## src/rtl/aes_spi_pkg.sv

```systemverilog
// Shared types and sizing helpers for the SPI frame master feeding the AES receivers.
// Holds the control FSM state encoding and the bit-counter width.
package aes_spi_pkg;

    typedef enum logic [1:0] {
        IDLE,
        SHIFT,
        FINISH,
        GAP
    } spi_state_t;

    localparam int unsigned DEFAULT_DATASIZE = 128;
    localparam int unsigned BIT_CNT_W        = $clog2(DEFAULT_DATASIZE);

    function automatic int cnt_width(input int n);
        return (n < 2) ? 1 : $clog2(n);
    endfunction

endpackage

```

## src/rtl/spi_shift_reg.sv

```systemverilog
// Parallel-load, serial-in shift register; the MSB is the serial output.
// Load has priority over shift.
module spi_shift_reg #(
    parameter int DATASIZE = 128
) (
    input  logic                clk,
    input  logic                rst,
    input  logic                load,
    input  logic                shift,
    input  logic                serial_in,
    input  logic [DATASIZE-1:0] load_data,
    output logic [DATASIZE-1:0] q
);

    always_ff @(posedge clk or negedge rst) begin
        if (!rst) begin
            q <= '0;
        end else if (load) begin
            q <= load_data;
        end else if (shift) begin
            q <= (q << 1) | DATASIZE'(serial_in);
        end
    end

endmodule

```

## src/rtl/spi_frame_master.sv

```systemverilog
// SPI master: shifts one DATASIZE-bit word out on mosi (MSB first) under an active-low cs,
// one bit per clk, while capturing miso into data_out.
module spi_frame_master
    import aes_spi_pkg::*;
#(
    parameter int DATASIZE   = 128,
    parameter int GAP_CYCLES = 2
) (
    input  logic                clk,
    input  logic                rst,
    input  logic                start,
    input  logic [DATASIZE-1:0] data_in,
    output logic                busy,
    output logic                done,
    output logic [DATASIZE-1:0] data_out,
    output logic                cs,
    output logic                mosi,
    input  logic                miso
);

    localparam int CNT_W = cnt_width(DATASIZE);
    localparam int GAP_W = cnt_width(GAP_CYCLES);

    spi_state_t state, next_state;

    logic [CNT_W-1:0]    bit_cnt;
    logic [GAP_W-1:0]    gap_cnt;
    logic                load;
    logic                shift;
    logic [DATASIZE-1:0] tx_q;
    logic [DATASIZE-2:0] rx_q;

    spi_shift_reg #(.DATASIZE(DATASIZE)) u_tx (
        .clk       (clk),
        .rst       (rst),
        .load      (load),
        .shift     (shift),
        .serial_in (1'b0),
        .load_data (data_in),
        .q         (tx_q)
    );

    // The final miso bit goes straight into data_out, so the receive register is one bit short.
    spi_shift_reg #(.DATASIZE(DATASIZE-1)) u_rx (
        .clk       (clk),
        .rst       (rst),
        .load      (load),
        .shift     (shift),
        .serial_in (miso),
        .load_data ('0),
        .q         (rx_q)
    );

    always_ff @(posedge clk or negedge rst) begin
        if (!rst) begin
            state <= IDLE;
        end else begin
            state <= next_state;
        end
    end

    // FINISH and the IDLE cycle both hold cs high, so GAP only supplies the remaining GAP_CYCLES-2.
    always_comb begin
        next_state = state;
        load       = 1'b0;
        shift      = 1'b0;
        cs         = 1'b1;
        mosi       = 1'b0;
        busy       = 1'b1;
        done       = 1'b0;
        case (state)
            IDLE: begin
                busy = 1'b0;
                if (start) begin
                    next_state = SHIFT;
                    load       = 1'b1;
                end
            end
            SHIFT: begin
                shift = 1'b1;
                cs    = 1'b0;
                mosi  = tx_q[DATASIZE-1];
                if (bit_cnt == '0) begin
                    next_state = FINISH;
                end
            end
            FINISH: begin
                done       = 1'b1;
                next_state = (GAP_CYCLES > 2) ? GAP : IDLE;
            end
            GAP: begin
                if (gap_cnt == '0) begin
                    next_state = IDLE;
                end
            end
            default: next_state = IDLE;
        endcase
    end

    always_ff @(posedge clk or negedge rst) begin
        if (!rst) begin
            bit_cnt <= '0;
        end else if (load) begin
            bit_cnt <= CNT_W'(DATASIZE - 1);
        end else if (shift) begin
            bit_cnt <= bit_cnt - 1'b1;
        end
    end

    always_ff @(posedge clk or negedge rst) begin
        if (!rst) begin
            gap_cnt <= '0;
        end else if (state == FINISH) begin
            gap_cnt <= GAP_W'((GAP_CYCLES > 2) ? GAP_CYCLES - 3 : 0);
        end else if (state == GAP && gap_cnt != '0) begin
            gap_cnt <= gap_cnt - 1'b1;
        end
    end

    always_ff @(posedge clk or negedge rst) begin
        if (!rst) begin
            data_out <= '0;
        end else if (shift && bit_cnt == '0) begin
            data_out <= {rx_q, miso};
        end
    end

endmodule

```

## config.mk

```make
export PLATFORM = asap7
export DESIGN_NAME = spi_frame_master
export DESIGN_NICKNAME = d
export VERILOG_FILES = /design/src/rtl/aes_spi_pkg.sv /design/src/rtl/spi_shift_reg.sv /design/src/rtl/spi_frame_master.sv
export SDC_FILE = /design/constraint.sdc
export NUM_CORES = 1
export LEC_CHECK = 0
export ABC_AREA = 0
export ABC_CLOCK_PERIOD_IN_PS = 200
export BUFFER_PORTS_ARGS = -buffer_cell BUFx2_ASAP7_75t_R
export CAP_MARGIN = 30
export CORE_UTILIZATION = 52
export CORNER = BC
export DETAILED_ROUTE_END_ITERATION = 10
export PLACE_DENSITY = 0.74
export RECOVER_POWER = 50
export SLEW_MARGIN = 20
export SYNTH_ARGS = -nofsm -noshare
export SYNTH_HDL_FRONTEND = slang
export SYNTH_SLANG_ARGS = --single-unit
```

## constraint.sdc

```tcl
# times in ps, capacitances in fF
create_clock -name clk -period 200 [get_ports clk]
set_input_delay 0 -clock clk [delete_from_list [all_inputs] [get_ports clk]]
set_output_delay 0 -clock clk [all_outputs]
set_load 1 [all_outputs]
```

# [Word level (Yosys, flattened, before mapping)]
# Index checks and enable logic that the tools add are counted.
# Widths: inputs -> output; s select.
[word_totals] register_bits=393 out_inout_bits=132 word_cells=41
[op_classes] n_addsub=2 n_eq_ne=6 n_mux=19 bitwise_logic=1 n_reduce_logical=7
[op_table] cell="$mux 128" n=2
[op_table] cell="$mux 127" n=2
[op_table] cell="$or 127x1->127" n=1
[op_table] cell="$mux 7" n=2
[op_table] cell="$mux 1" n=9
[op_table] cell="$pmux 2 s4" n=1
[op_table] cell="$logic_not 7->1" n=1
[op_table] cell="$sub 7x1->7 const B" n=1
[op_table] cell="$mux 2" n=3
[op_table] cell="$ne 2x2->1 const B" n=3
[op_table] cell="$eq 2x2->1 const B" n=2
[op_table] cell="$reduce_bool 2->1" n=2
[op_table] cell="$reduce_and 3->1" n=1
[op_table] cell="$eq 2x1->1 const B" n=1
[op_table] cell="$logic_and 1x1->1" n=2
[op_table] cell="$logic_not 2->1" n=1
[op_table] cell="$sub 1x1->1 const B" n=1

# [Longest topological paths before layout]
# Gate-level depths: netlist of the first run.
[logic_depth] word_depth=4 mapped_depth=8

# [By module]
# Synthesis of the first run repeated with hierarchy kept, for this count alone.
[unflattened] cells_unflattened=1993 hier_area_um2=288.524
[by_module_without_submodules] mod="spi_shift_reg (u_tx)" instances=1 cells_per_inst=700 area_each_um2=99.698 seq_area_each_um2=48.522
[by_module_without_submodules] mod="spi_shift_reg (u_rx)" instances=1 cells_per_inst=693 area_each_um2=97.322 seq_area_each_um2=48.143
[by_module_without_submodules] mod="spi_frame_master" instances=1 cells_per_inst=600 area_each_um2=91.504 seq_area_each_um2=52.313

# [Least setup slack after synthesis of the first run]
# Ideal clock, no wire load.
[synth_path] path_kind="register to register" from="register bit_cnt[0]" to="register data_out[100]" setup_ps=14.6 arrival_ps=174.8 required_time_ps=185.4 slack_ps=10.5 path_stages_with_launch=7 path_buffers=3 period_less_slack_ps=189.5 cell_sequence="DFFASRHQNx1 AND4x2 AND4x1 BUFx6f BUFx6f BUFx6f OA21x2"
[synth_between] elab_chain_len=2
[synth_rtl] item="start, declared" line_no="spi_frame_master.sv:26" rtl="logic [CNT_W-1:0] bit_cnt;"
[synth_rtl] item="start signal, assigned" line_no="spi_frame_master.sv:104" rtl="bit_cnt <= CNT_W'(DATASIZE - 1);"
[synth_rtl] item="start signal, assigned" line_no="spi_frame_master.sv:106" rtl="bit_cnt <= bit_cnt - 1'b1;"
[synth_rtl] item="$logic_not 7->1" line_no="spi_frame_master.sv:123" rtl="end else if (shift && bit_cnt == '0) begin"
[synth_rtl] item="$logic_and 1x1->1" line_no="spi_frame_master.sv:123"
[synth_rtl] item="end signal, assigned" line_no="spi_frame_master.sv:124" rtl="data_out <= {rx_q, miso};"
[synth_rtl] item="end, declared" line_no="spi_frame_master.sv:15" rtl="output logic [DATASIZE-1:0] data_out,"
# Every way passes these cells.
# A chain may end at the register's enable or synchronous reset.

# [Final worst setup path of the first run]
[layout_path] from="register state[0]" to="register u_rx.q[71]"
[layout_between] elab_chain_len=3
[layout_rtl] item="start, declared" line_no="spi_frame_master.sv:24" rtl="spi_state_t state, next_state;"
[layout_rtl] item="start signal, assigned" line_no="spi_frame_master.sv:58" rtl="state <= next_state;"
[layout_rtl] item="$eq 2x1->1 or $logic_not 2->1 (tied branches)" line_no="spi_frame_master.sv:71" rtl="case (state)"
[layout_rtl] item="$mux 1" line_no="spi_frame_master.sv:71"
[layout_rtl] item="$reduce_bool 2->1 (no source line) or $mux 127 (tied branches)"
[layout_rtl] item="end signal, assigned" line_no="spi_shift_reg.sv:19" rtl="q <= load_data;"
[layout_rtl] item="end signal, assigned" line_no="spi_shift_reg.sv:21" rtl="q <= (q << 1) | DATASIZE'(serial_in);"
[layout_rtl] item="end, declared" line_no="spi_shift_reg.sv:12" rtl="output logic [DATASIZE-1:0] q"
# Several ways; a longest one is shown, not always the timed one.

==> out/results.tsv, run 1 <==
metric	value	unit
Reg clk slew, reported paths	14	ps
Layout area overhead	37.1	%
worst r2r src	state[0]$_DFFE_PN0P_	
syn avg cell area	0.175	sq um
element type at the critical path start	flip-flop	
first-pass GRT wire length	9.23	mm
FP Rows	81	
diode count	0	
total gr overflow	0	
Worst EP arrival	258	ps
placer congestion estimate	0.558	
clk_skew	7.56	ps
status	complete, but fails checks	
HP Class	primary input to asynchronous set/reset pin	
TritonCTS clock tree	built	
Inst Count DP	2227	
routed wire length	6.44	mm
failing checks	negative setup slack	
core area	482	sq um
ys async rst share	100	%
routed via count	20000	
Root Driver	BUFx8	
chip height	24.1	um
final worst slack	-9.81	ps
hpwl dp	3.42	mm
Final Power	7980	uW
Final Hold Viols	0	
Crit. Startpoint	state[0]$_DFFE_PN0P_	
Setup violations, final	54	
Critical Path RT	249	ps
global-route usage over all layers	11.9	%
Leakage	0.183	uW
clock sink total	393	
share of layout cells above drive strength 1	45.6	%
Seq/Total Area, Yosys	58.7	%
Finished Cell Area	348	sq um
Min Clock Period, post-route	210	ps
H-tree levels	1	
worst slew pin tran	142	ps
max_cap viols	0	
NumNets Final	2787	
CP Capture Type	flip-flop	
part of the cycle the worst path needs	105	%
Post-Syn Area	254	sq um
Post-Syn Instances	1449	
via count of the first global-routing pass	17500	
Pwr per Cell Area	23000	nW/um^2
critical path type	flip-flop to flip-flop	
fmax	4770	MHz
most common cell after layout, fill and taps aside	BUFx2	
post-route ant nets	0	
largest net degree at the start of global routing	66	
Inserted Clock Buffers	21	
RSZ-0062 raised after global routing	yes	
Ys Warns	1	
relative slew slack	55.5	%
Pre-Repair DR Iteration Count	6	
port bufs	263	
Vias/cell	7.08	
final non-filler cell total	2830	
Starting DRT DRC Count	641	
I/O pin count	264	
Filler cells	1934	
Initial Util	52.6	%
crit-path max FO	54	
DIE WIDTH	24.1	um
Total Die Area	580	sq um
wire length per cell	2.27	um
Synth area leaders	DFFASRHQNx1 59%, NAND2x1 9.0%, OAI22x1 7.2%	
Clock Path Buffers	3	
Slew Viols, Final	0	
Synth top area share	58.7	%
VDD IR max	17.0	mV
commonest register cell after synthesis	DFFASRHQNx1	
most frequent cells in the layout	802 x BUFx2, 393 x DFFASRHQNx1, 393 x TIEHIx1, 257 x NAND2x1, 136 x INVx1	
cell taking the most area after synthesis	DFFASRHQNx1	
DRC	0	
Yosys reg bits	393	
Area after DPL	294	sq um
Clk Latency, worst-skew pair	70	ps
Unique masters post-synth	27	
-- through the flow --
step	setup WS, ps	util, %	TNS (ps)	hold WS [ps]
finish	-9.81	72.1	-167	0.727
CTS	-3.31	70.1	-60.1	-19.5
detailed placement	2.65	61.1	0	12.1
floorplan	10.5	-	0	-16.9
global placement	6.15	61.1	0	12.0
global route	-7.08	72.1	-182	1.39
-- critical path, stage by stage, from the launching register on --
cell	delay [ps]
DFFASRHQNx1	47
INVx2	12
BUFx6f	15
NAND2x2	9
BUFx6f	17
BUFx24	22
OAI22x1	25
-- metal layers --
metal | up-vias | track usage (%) | wire length (um)
M3 | 1847 | 25.1 | 3360
M2 | 11000 | 28.2 | 1990
M5 | 8 | 2.60 | 250
M4 | 238 | 2.60 | 821
M6 | 8 | 0 | 1
M1 | 6921 | - | -
M7 | - | 0 | 15
-- flip-flops by register name (all words and copies together) (netlist names) --
register / cells
gap_cnt: 1
u_tx.q: 128
bit_cnt: 7
data_out: 128
state: 2
u_rx.q: 127
-- power breakdown --
part / internal [uW] / switching [uW] / leakage [uW]
logic: 1040 / 886 / 0.129
registers: 3300 / 606 / 0.0459
clock network: 1120 / 1030 / 0.00811
total: 5460 / 2520 / 0.183
-- logic make-up (layout without fill, tap and decap cells) --
family	count (synthesis)	count (layout)	share of synthesized area, %
other cells	1	393	0.0172
buf+inv	254	1080	6.84
simple gates	279	280	9.68
xor+xnor	4	4	0.253
compound gates	518	518	24.5
flops	393	393	58.7
-- layout make-up --
| class | count | area (sq um) | share of cell area, % |
|---|---|---|---|
| timing repair buffer | 907 | 74.3 | 21.4 |
| sequential | 393 | 149 | 42.9 |
| clock buffer | 31 | 7.92 | 2.28 |
| clock inverter | 5 | 0.685 | 0.197 |
| tie | 393 | 17.2 | 4.95 |
| multi-input combinational | 802 | 87.8 | 25.3 |
| inverter | 137 | 6.01 | 1.73 |
| tap | 162 | 4.72 | 1.36 |
-- worst paths after layout --
check | end | slack, ps | cells after the start
min in group clk | u_tx.q[21]$_DFFE_PN0P_ | 6 | 8
worst min register to register | u_tx.q[7]$_DFFE_PN0P_ | 39 | 1
worst min-delay path | data_out[67]$_DFFE_PN0P_ | 0.7 | 6
worst max register to register | u_rx.q[71]$_DFFE_PN0P_ | -10 | 6
max in group asynchronous | data_out[3]$_DFFE_PN0P_ | 12 | 9
worst max-delay path | u_rx.q[71]$_DFFE_PN0P_ | -10 | 6
-- synthesized netlist by cell type, drive strengths merged, types with 3 or more instances --
library cell and n:
DFFASRHQN 393, OA21 129, XOR2 3, BUF 117, OAI22 126, INV 137, AND4 3, AND3 5
NOR2 3, AO21 5, AOI21 127, NAND2 261, OA211 127
-- timing repair --
action,4_1_cts,5_1_grt
setup buffers,6,22
endpoints found under the hold margin,537,56
pin swaps,1,36
endpoints found under the setup margin,19,210
gates resized for setup,16,39
cloned,2,9
hold buffers,456,73
(Power assumes the default switching activity.)
==> inputs of run 2 (changes only) <==
- CORE_ASPECT_RATIO: default -> 0.6
==> out/results.tsv, run 2 (same netlist as run 1, synthesis figures left out) <==
metric	value	unit	change
port bufs	263		unchanged
M4 routed WL	661	um	was 821 um
most common cell after layout, fill and taps aside	BUFx2		unchanged
Max Used Layer	M5		was M7
VDD IR max	11.8	mV	was 17.0 mV
failing checks	negative setup slack		unchanged
crit-path cells	INVx2, BUFx3, OA21x2, BUFx10, OA211x2, AOI21x1		was INVx2, BUFx6f, NAND2x2, BUFx6f, BUFx24, OAI22x1
Clock Path Buffers	3		unchanged
core area	484	sq um	was 482 sq um
element type at the critical path start	flip-flop		unchanged
cell family with most CP delay	compound AO/OA/AOI/OAI gates		was buffers and inverters
first-pass GRT wire length	9.16	mm	was 9.23 mm
Final Hold Viols	0		unchanged
fmax	4660	MHz	was 4770 MHz
routed via count	19700		was 20000
Root Driver	BUFx8		unchanged
Vias/cell	6.94		was 7.08
relative slew slack	56.8	%	was 55.5%
biggest regs	data_out x128, u_tx.q x128, u_rx.q x127		unchanged
share of layout cells above drive strength 1	45.8	%	was 45.6%
Clk Latency, worst-skew pair	68	ps	was 70 ps
wire length per cell	2.20	um	was 2.27 um
Pwr per Cell Area	22600	nW/um^2	was 23000 nW/um^2
status	complete, but fails checks		unchanged
hpwl dp	3.55	mm	was 3.42 mm
H-tree levels	1		unchanged
Min Clock Period, post-route	215	ps	was 210 ps
worst slew pin tran	138	ps	was 142 ps
slowest stage cell, crit path	DFFASRHQNx1		unchanged
Pre-Repair DR Iteration Count	4		was 6
DRC	0		unchanged
total gr overflow	0		unchanged
crit-path max FO	47		was 54
routed wire length	6.23	mm	was 6.44 mm
largest net degree at the start of global routing	64		was 66
CP Capture Type	flip-flop		unchanged
Buf/Inv on CP	3		was 4
chip height	19.1	um	was 24.1 um
diode count	0		unchanged
max_cap viols	0		unchanged
Worst EP arrival	266	ps	was 258 ps
via count of the first global-routing pass	17800		was 17500
FP Rows	63		was 81
NumNets Final	2796		was 2787
global-route usage over all layers	12.0	%	was 11.9%
Layout area overhead	36.8	%	was 37.1%
Starting DRT DRC Count	480		was 641
most frequent cells in the layout	813 x BUFx2, 393 x DFFASRHQNx1, 393 x TIEHIx1, 256 x NAND2x1, 135 x INVx1		was 802 x BUFx2, 393 x DFFASRHQNx1, 393 x TIEHIx1, 257 x NAND2x1, 136 x INVx1
post-route ant nets	0		unchanged
Initial Util	52.4	%	was 52.6%
clk_skew	7.75	ps	was 7.56 ps
Area after DPL	295	sq um	was 294 sq um
maximum cell stage delay along the critical path	47	ps	about the same
I/O pin count	264		unchanged
Finished Cell Area	347	sq um	was 348 sq um
HP Class	primary input to flip-flop		was primary input to asynchronous set/reset pin
clock sink total	393		unchanged
RSZ-0062 raised after global routing	yes		unchanged
WL M2	1.89	mm	was 1.99 mm
TritonCTS clock tree	built		unchanged
Multi-input gate area	87.8	sq um	about the same
Total Die Area	583	sq um	was 580 sq um
Slew Viols, Final	0		unchanged
Inserted Clock Buffers	19		was 21
M3 wire length	3.28	mm	was 3.36 mm
part of the cycle the worst path needs	107	%	was 105%
pre-CTS setup slack	4.69	ps	was 2.65 ps
Filler cells	2070		was 1934
Leakage	0.182	uW	was 0.183 uW
critical path type	flip-flop to flip-flop		unchanged
Reg clk slew, reported paths	21	ps	was 14 ps
Setup violations, final	82		was 54
Reg area	149	sq um	unchanged
DIE WIDTH	30.5	um	was 24.1 um
placer congestion estimate	0.554		was 0.558
Critical Path RT	251	ps	was 249 ps
final worst slack	-14.5	ps	was -9.81 ps
[run 2: where the power goes]
| group | switching [uW] | internal [uW] |
|---|---|---|
| clock | 999 | 1050 |
| combinational | 872 | 1020 |
| sequential | 596 | 3300 |
[run 2: metal layers]
layer  GRT usage, %  up-vias
M1                -     6936
M2             26.6    10800
M3             25.6     1567
M4             2.39      337
M5             4.21        0
M6                0        0
M7                0        -
[run 2: timing repair]
action                                  CTS  global route
endpoints found under the setup margin    2           169
hold endpoints to repair                534            57
pin swaps                                 1            35
setup buffers                             9            12
hold buffers                            457            81
resized for setup                        11            49
gates cloned                              0             8
[run 2: path summary, 6_finish.rpt]
kind,from,endpoint,slack [ps],cells past startpoint
max,state[0]$_DFFE_PN0P_,u_tx.q[23]$_DFFE_PN0P_,-15,6
max in group asynchronous,rst,data_out[59]$_DFFE_PN0P_,32,10
max reg2reg,state[0]$_DFFE_PN0P_,u_tx.q[23]$_DFFE_PN0P_,-15,6
min,data_in[126],u_tx.q[126]$_DFFE_PN0P_,2,7
min in group asynchronous,rst,u_tx.q[69]$_DFFE_PN0P_,9,7
min reg2reg,u_rx.q[0]$_DFFE_PN0P_,u_rx.q[1]$_DFFE_PN0P_,37,1
[run 2: worst register-to-register path, stage delays in order, from the launching register on]
cell,delay (ps)
DFFASRHQNx1,47
INVx2,10
BUFx3,16
OA21x2,28
BUFx10,27
OA211x2,62
AOI21x1,11
[run 2: per-stage QoR]
stage / util [%] / hold slack [ps] / TNS [ps] / total power (uW) / std cells
after floorplan: - / -16.9 / 0 / 5130 / 1841
after global placement: 60.9 / 11.6 / 0 / 5450 / 2238
after detailed placement: 60.9 / 12.5 / 0 / 5490 / 2238
after CTS: 69.6 / -17.0 / -2.87 / 7700 / 2737
after global routing: 71.7 / -1.16 / -927 / 8010 / 2834
final: 71.7 / 1.78 / -510 / 7840 / 2834
[run 2: area by class of cell]
type / instances / share of cell area [%]
Tie cell: 393 / 4.96
Clock buffer: 30 / 2.15
Multi-Input combinational cell: 801 / 25.3
Timing Repair Buffer: 919 / 21.5
Sequential cell: 393 / 42.9
Clock inverter: 3 / 0.0757
Tap cell: 158 / 1.33
Inverter: 137 / 1.74
==> inputs of run 3 (changes only) <==
- BUFFER_PORTS_ARGS: -buffer_cell BUFx2_ASAP7_75t_R -> -buffer_cell BUFx4_ASAP7_75t_R
- MAX_ROUTING_LAYER: default -> M5
==> out/results.tsv, run 3 (same netlist as run 1, synthesis figures left out) <==
metric	value	unit	change
status	complete, but fails checks		unchanged
failing checks	negative hold slack, negative setup slack		was negative setup slack
Switching Share	31.8	%	was 31.5%
crit-path max FO	18		was 47
Inserted Clock Buffers	19		unchanged
NumNets Final	2760		was 2796
CP Capture Type	flip-flop		unchanged
Clock Path Buffers	3		unchanged
VDD IR max	13.1	mV	was 11.8 mV
net load switching power	2480	uW	was 2470 uW
max_cap viols	0		unchanged
Multi-input gate area	87.9	sq um	was 87.8 sq um
Worst EP arrival	256	ps	was 266 ps
HP Class	primary input to flip-flop		unchanged
core area	484	sq um	unchanged
first-pass GRT wire length	9.18	mm	was 9.16 mm
slowest stage cell, crit path	DFFASRHQNx1		unchanged
Leakage	0.197	uW	was 0.182 uW
cell family with most CP delay	buffers and inverters		was compound AO/OA/AOI/OAI gates
total gr overflow	0		unchanged
Pint	5320	uW	was 5370 uW
Setup violations, final	29		was 82
Filler cells	2051		was 2070
most frequent cells in the layout	499 x BUFx2, 393 x DFFASRHQNx1, 393 x TIEHIx1, 261 x BUFx4, 259 x NAND2x1		was 813 x BUFx2, 393 x DFFASRHQNx1, 393 x TIEHIx1, 256 x NAND2x1, 135 x INVx1
global-route usage over all layers	15.7	%	was 12.0%
largest net degree at the start of global routing	77		was 64
chip height	19.1	um	unchanged
maximum cell stage delay along the critical path	50	ps	was 47 ps
hpwl dp	3.62	mm	was 3.55 mm
Critical Path RT	252	ps	was 251 ps
crit-path cells	INVx2, BUFx6f, AND4x2, BUFx6f, BUFx12f, OA21x2		was INVx2, BUFx3, OA21x2, BUFx10, OA211x2, AOI21x1
DIE WIDTH	30.5	um	unchanged
Total Die Area	583	sq um	unchanged
Reg clk slew, reported paths	24	ps	was 21 ps
Logic pwr share	24.8	%	was 24.2%
clk_skew	12.0	ps	was 7.75 ps
clock power share	25.3	%	was 26.1%
H-tree levels	1		unchanged
final worst slack	-3.96	ps	was -14.5 ps
FP Rows	63		unchanged
Starting DRT DRC Count	559		was 480
Clk Latency, worst-skew pair	72	ps	was 68 ps
wire length per cell	2.26	um	was 2.20 um
Layout area overhead	38.8	%	was 36.8%
via count of the first global-routing pass	17700		was 17800
diode count	0		unchanged
Reg area	149	sq um	unchanged
Initial Util	52.4	%	unchanged
TritonCTS clock tree	built		unchanged
biggest regs	data_out x128, u_tx.q x128, u_rx.q x127		unchanged
routed wire length	6.31	mm	was 6.23 mm
share of layout cells above drive strength 1	44.8	%	was 45.8%
post-route ant nets	0		unchanged
most common cell after layout, fill and taps aside	BUFx2		unchanged
DRC	0		unchanged
element type at the critical path start	flip-flop		unchanged
port bufs	263		unchanged
clock sink total	393		unchanged
RSZ-0062 raised after global routing	yes		unchanged
fmax	4900	MHz	was 4660 MHz
Buf/Inv on CP	4		was 3
Root Driver	BUFx8		unchanged
critical path type	flip-flop to flip-flop		unchanged
Critical Path Most Common Cell	BUFx6f		
hold slack	-0.696	ps	was 1.78 ps
Min Clock Period, post-route	204	ps	was 215 ps
placer congestion estimate	0.617		was 0.554
relative slew slack	8.84	%	was 56.8%
Sequential Power Share	49.9	%	was 49.7%
Pwr per Cell Area	22200	nW/um^2	was 22600 nW/um^2
Vias/cell	7.00		was 6.94
part of the cycle the worst path needs	102	%	was 107%
final core occ	72.7	%	was 71.7%
worst slew pin tran	292	ps	was 138 ps
Final Hold Viols	2		was 0
Slew Viols, Final	0		unchanged
routed via count	19600		was 19700
Pre-Repair DR Iteration Count	4		unchanged
I/O pin count	264		unchanged
==> run 3: cell types whose count changed in the layout (fill, tap and decap cells not counted), moves of 3 or more <==
cell,change
BUFx2,-314
BUFx4,+257
BUFx6f,+12
BUFx3,+8
BUFx4f,-3
NAND2x1,+3
NAND2x2,-3
==> run 3: metrics by stage <==
step | power, uW | std cells | setup WS, ps | cell area [sq um] | TNS (ps)
4_1_cts | 7660 | 2731 | -3.22 | 344 | -19.2
3_3_place_gp | 5500 | 2240 | 0.296 | 303 | 0
5_1_grt | 7970 | 2796 | -6.33 | 352 | -210
3_5_place_dp | 5540 | 2240 | -3.35 | 303 | -45.4
2_1_floorplan | 5130 | 1841 | 10.5 | 271 | 0
6_report | 7800 | 2796 | -3.96 | 352 | -46.4
==> run 3: timing repair <==
item | 4_1_cts | 5_1_grt
endpoints found under the hold margin | 530 | 34
hold buffers | 456 | 34
cloned | 0 | 9
setup buffers | 5 | 22
setup endpoints to repair | 85 | 287
pin swaps | 1 | 49
==> run 3: area by class of cell <==
type / instances / area share [%]
Clock buffer: 24 / 1.88
Clock inverter: 7 / 0.170
Inverter: 137 / 1.71
Multi-Input combinational cell: 803 / 25.0
Sequential cell: 393 / 42.3
Tap cell: 158 / 1.31
Tie cell: 393 / 4.88
Timing Repair Buffer: 881 / 22.7
==> run 3: routing by layer <==
metal | global-route usage, % | vias to the layer above | wire length (um) | part of all wire [%]
M1 | - | 6866 | - | -
M2 | 26.1 | 10900 | 1980 | 31
M3 | 26.4 | 1465 | 3370 | 53
M4 | 2.28 | 328 | 594 | 9.4
M5 | 3.99 | 0 | 369 | 5.9
M6 | - | 0 | 0 | 0
M7 | - | - | 0 | 0
==> run 3: final timing paths <==
path / cells after the start / end / start / slack [ps]
setup / recovery: 6 / data_out[89]$_DFFE_PN0P_ / state[0]$_DFFE_PN0P_ / -4
hold / removal: 7 / u_tx.q[127]$_DFFE_PN0P_ / data_in[127] / -0.7
setup reg to reg: 6 / data_out[89]$_DFFE_PN0P_ / state[0]$_DFFE_PN0P_ / -4
hold reg to reg: 1 / u_rx.q[41]$_DFFE_PN0P_ / u_rx.q[40]$_DFFE_PN0P_ / 36
max in group asynchronous: 7 / data_out[12]$_DFFE_PN0P_ / rst / 34
min in group asynchronous: 6 / u_tx.q[70]$_DFFE_PN0P_ / rst / 16
==> run 3: worst min-delay path, delay by kind of cell <==
kind	cells	cell delay, ps
AND/OR/NAND/NOR	1	7
buffers and inverters	4	53
AO/OA/AOI/OAI	2	23
==> run 3: power by group through the flow <==
stage                     combinational [uW]  clock, uW  sequential [uW]
final                                   1930       1980             3890
after global routing                    2000       2050             3910
after CTS                               1820       1970             3860
after detailed placement                1620          0             3920
after global placement                  1590          0             3910
after floorplan                         1280          0             3850
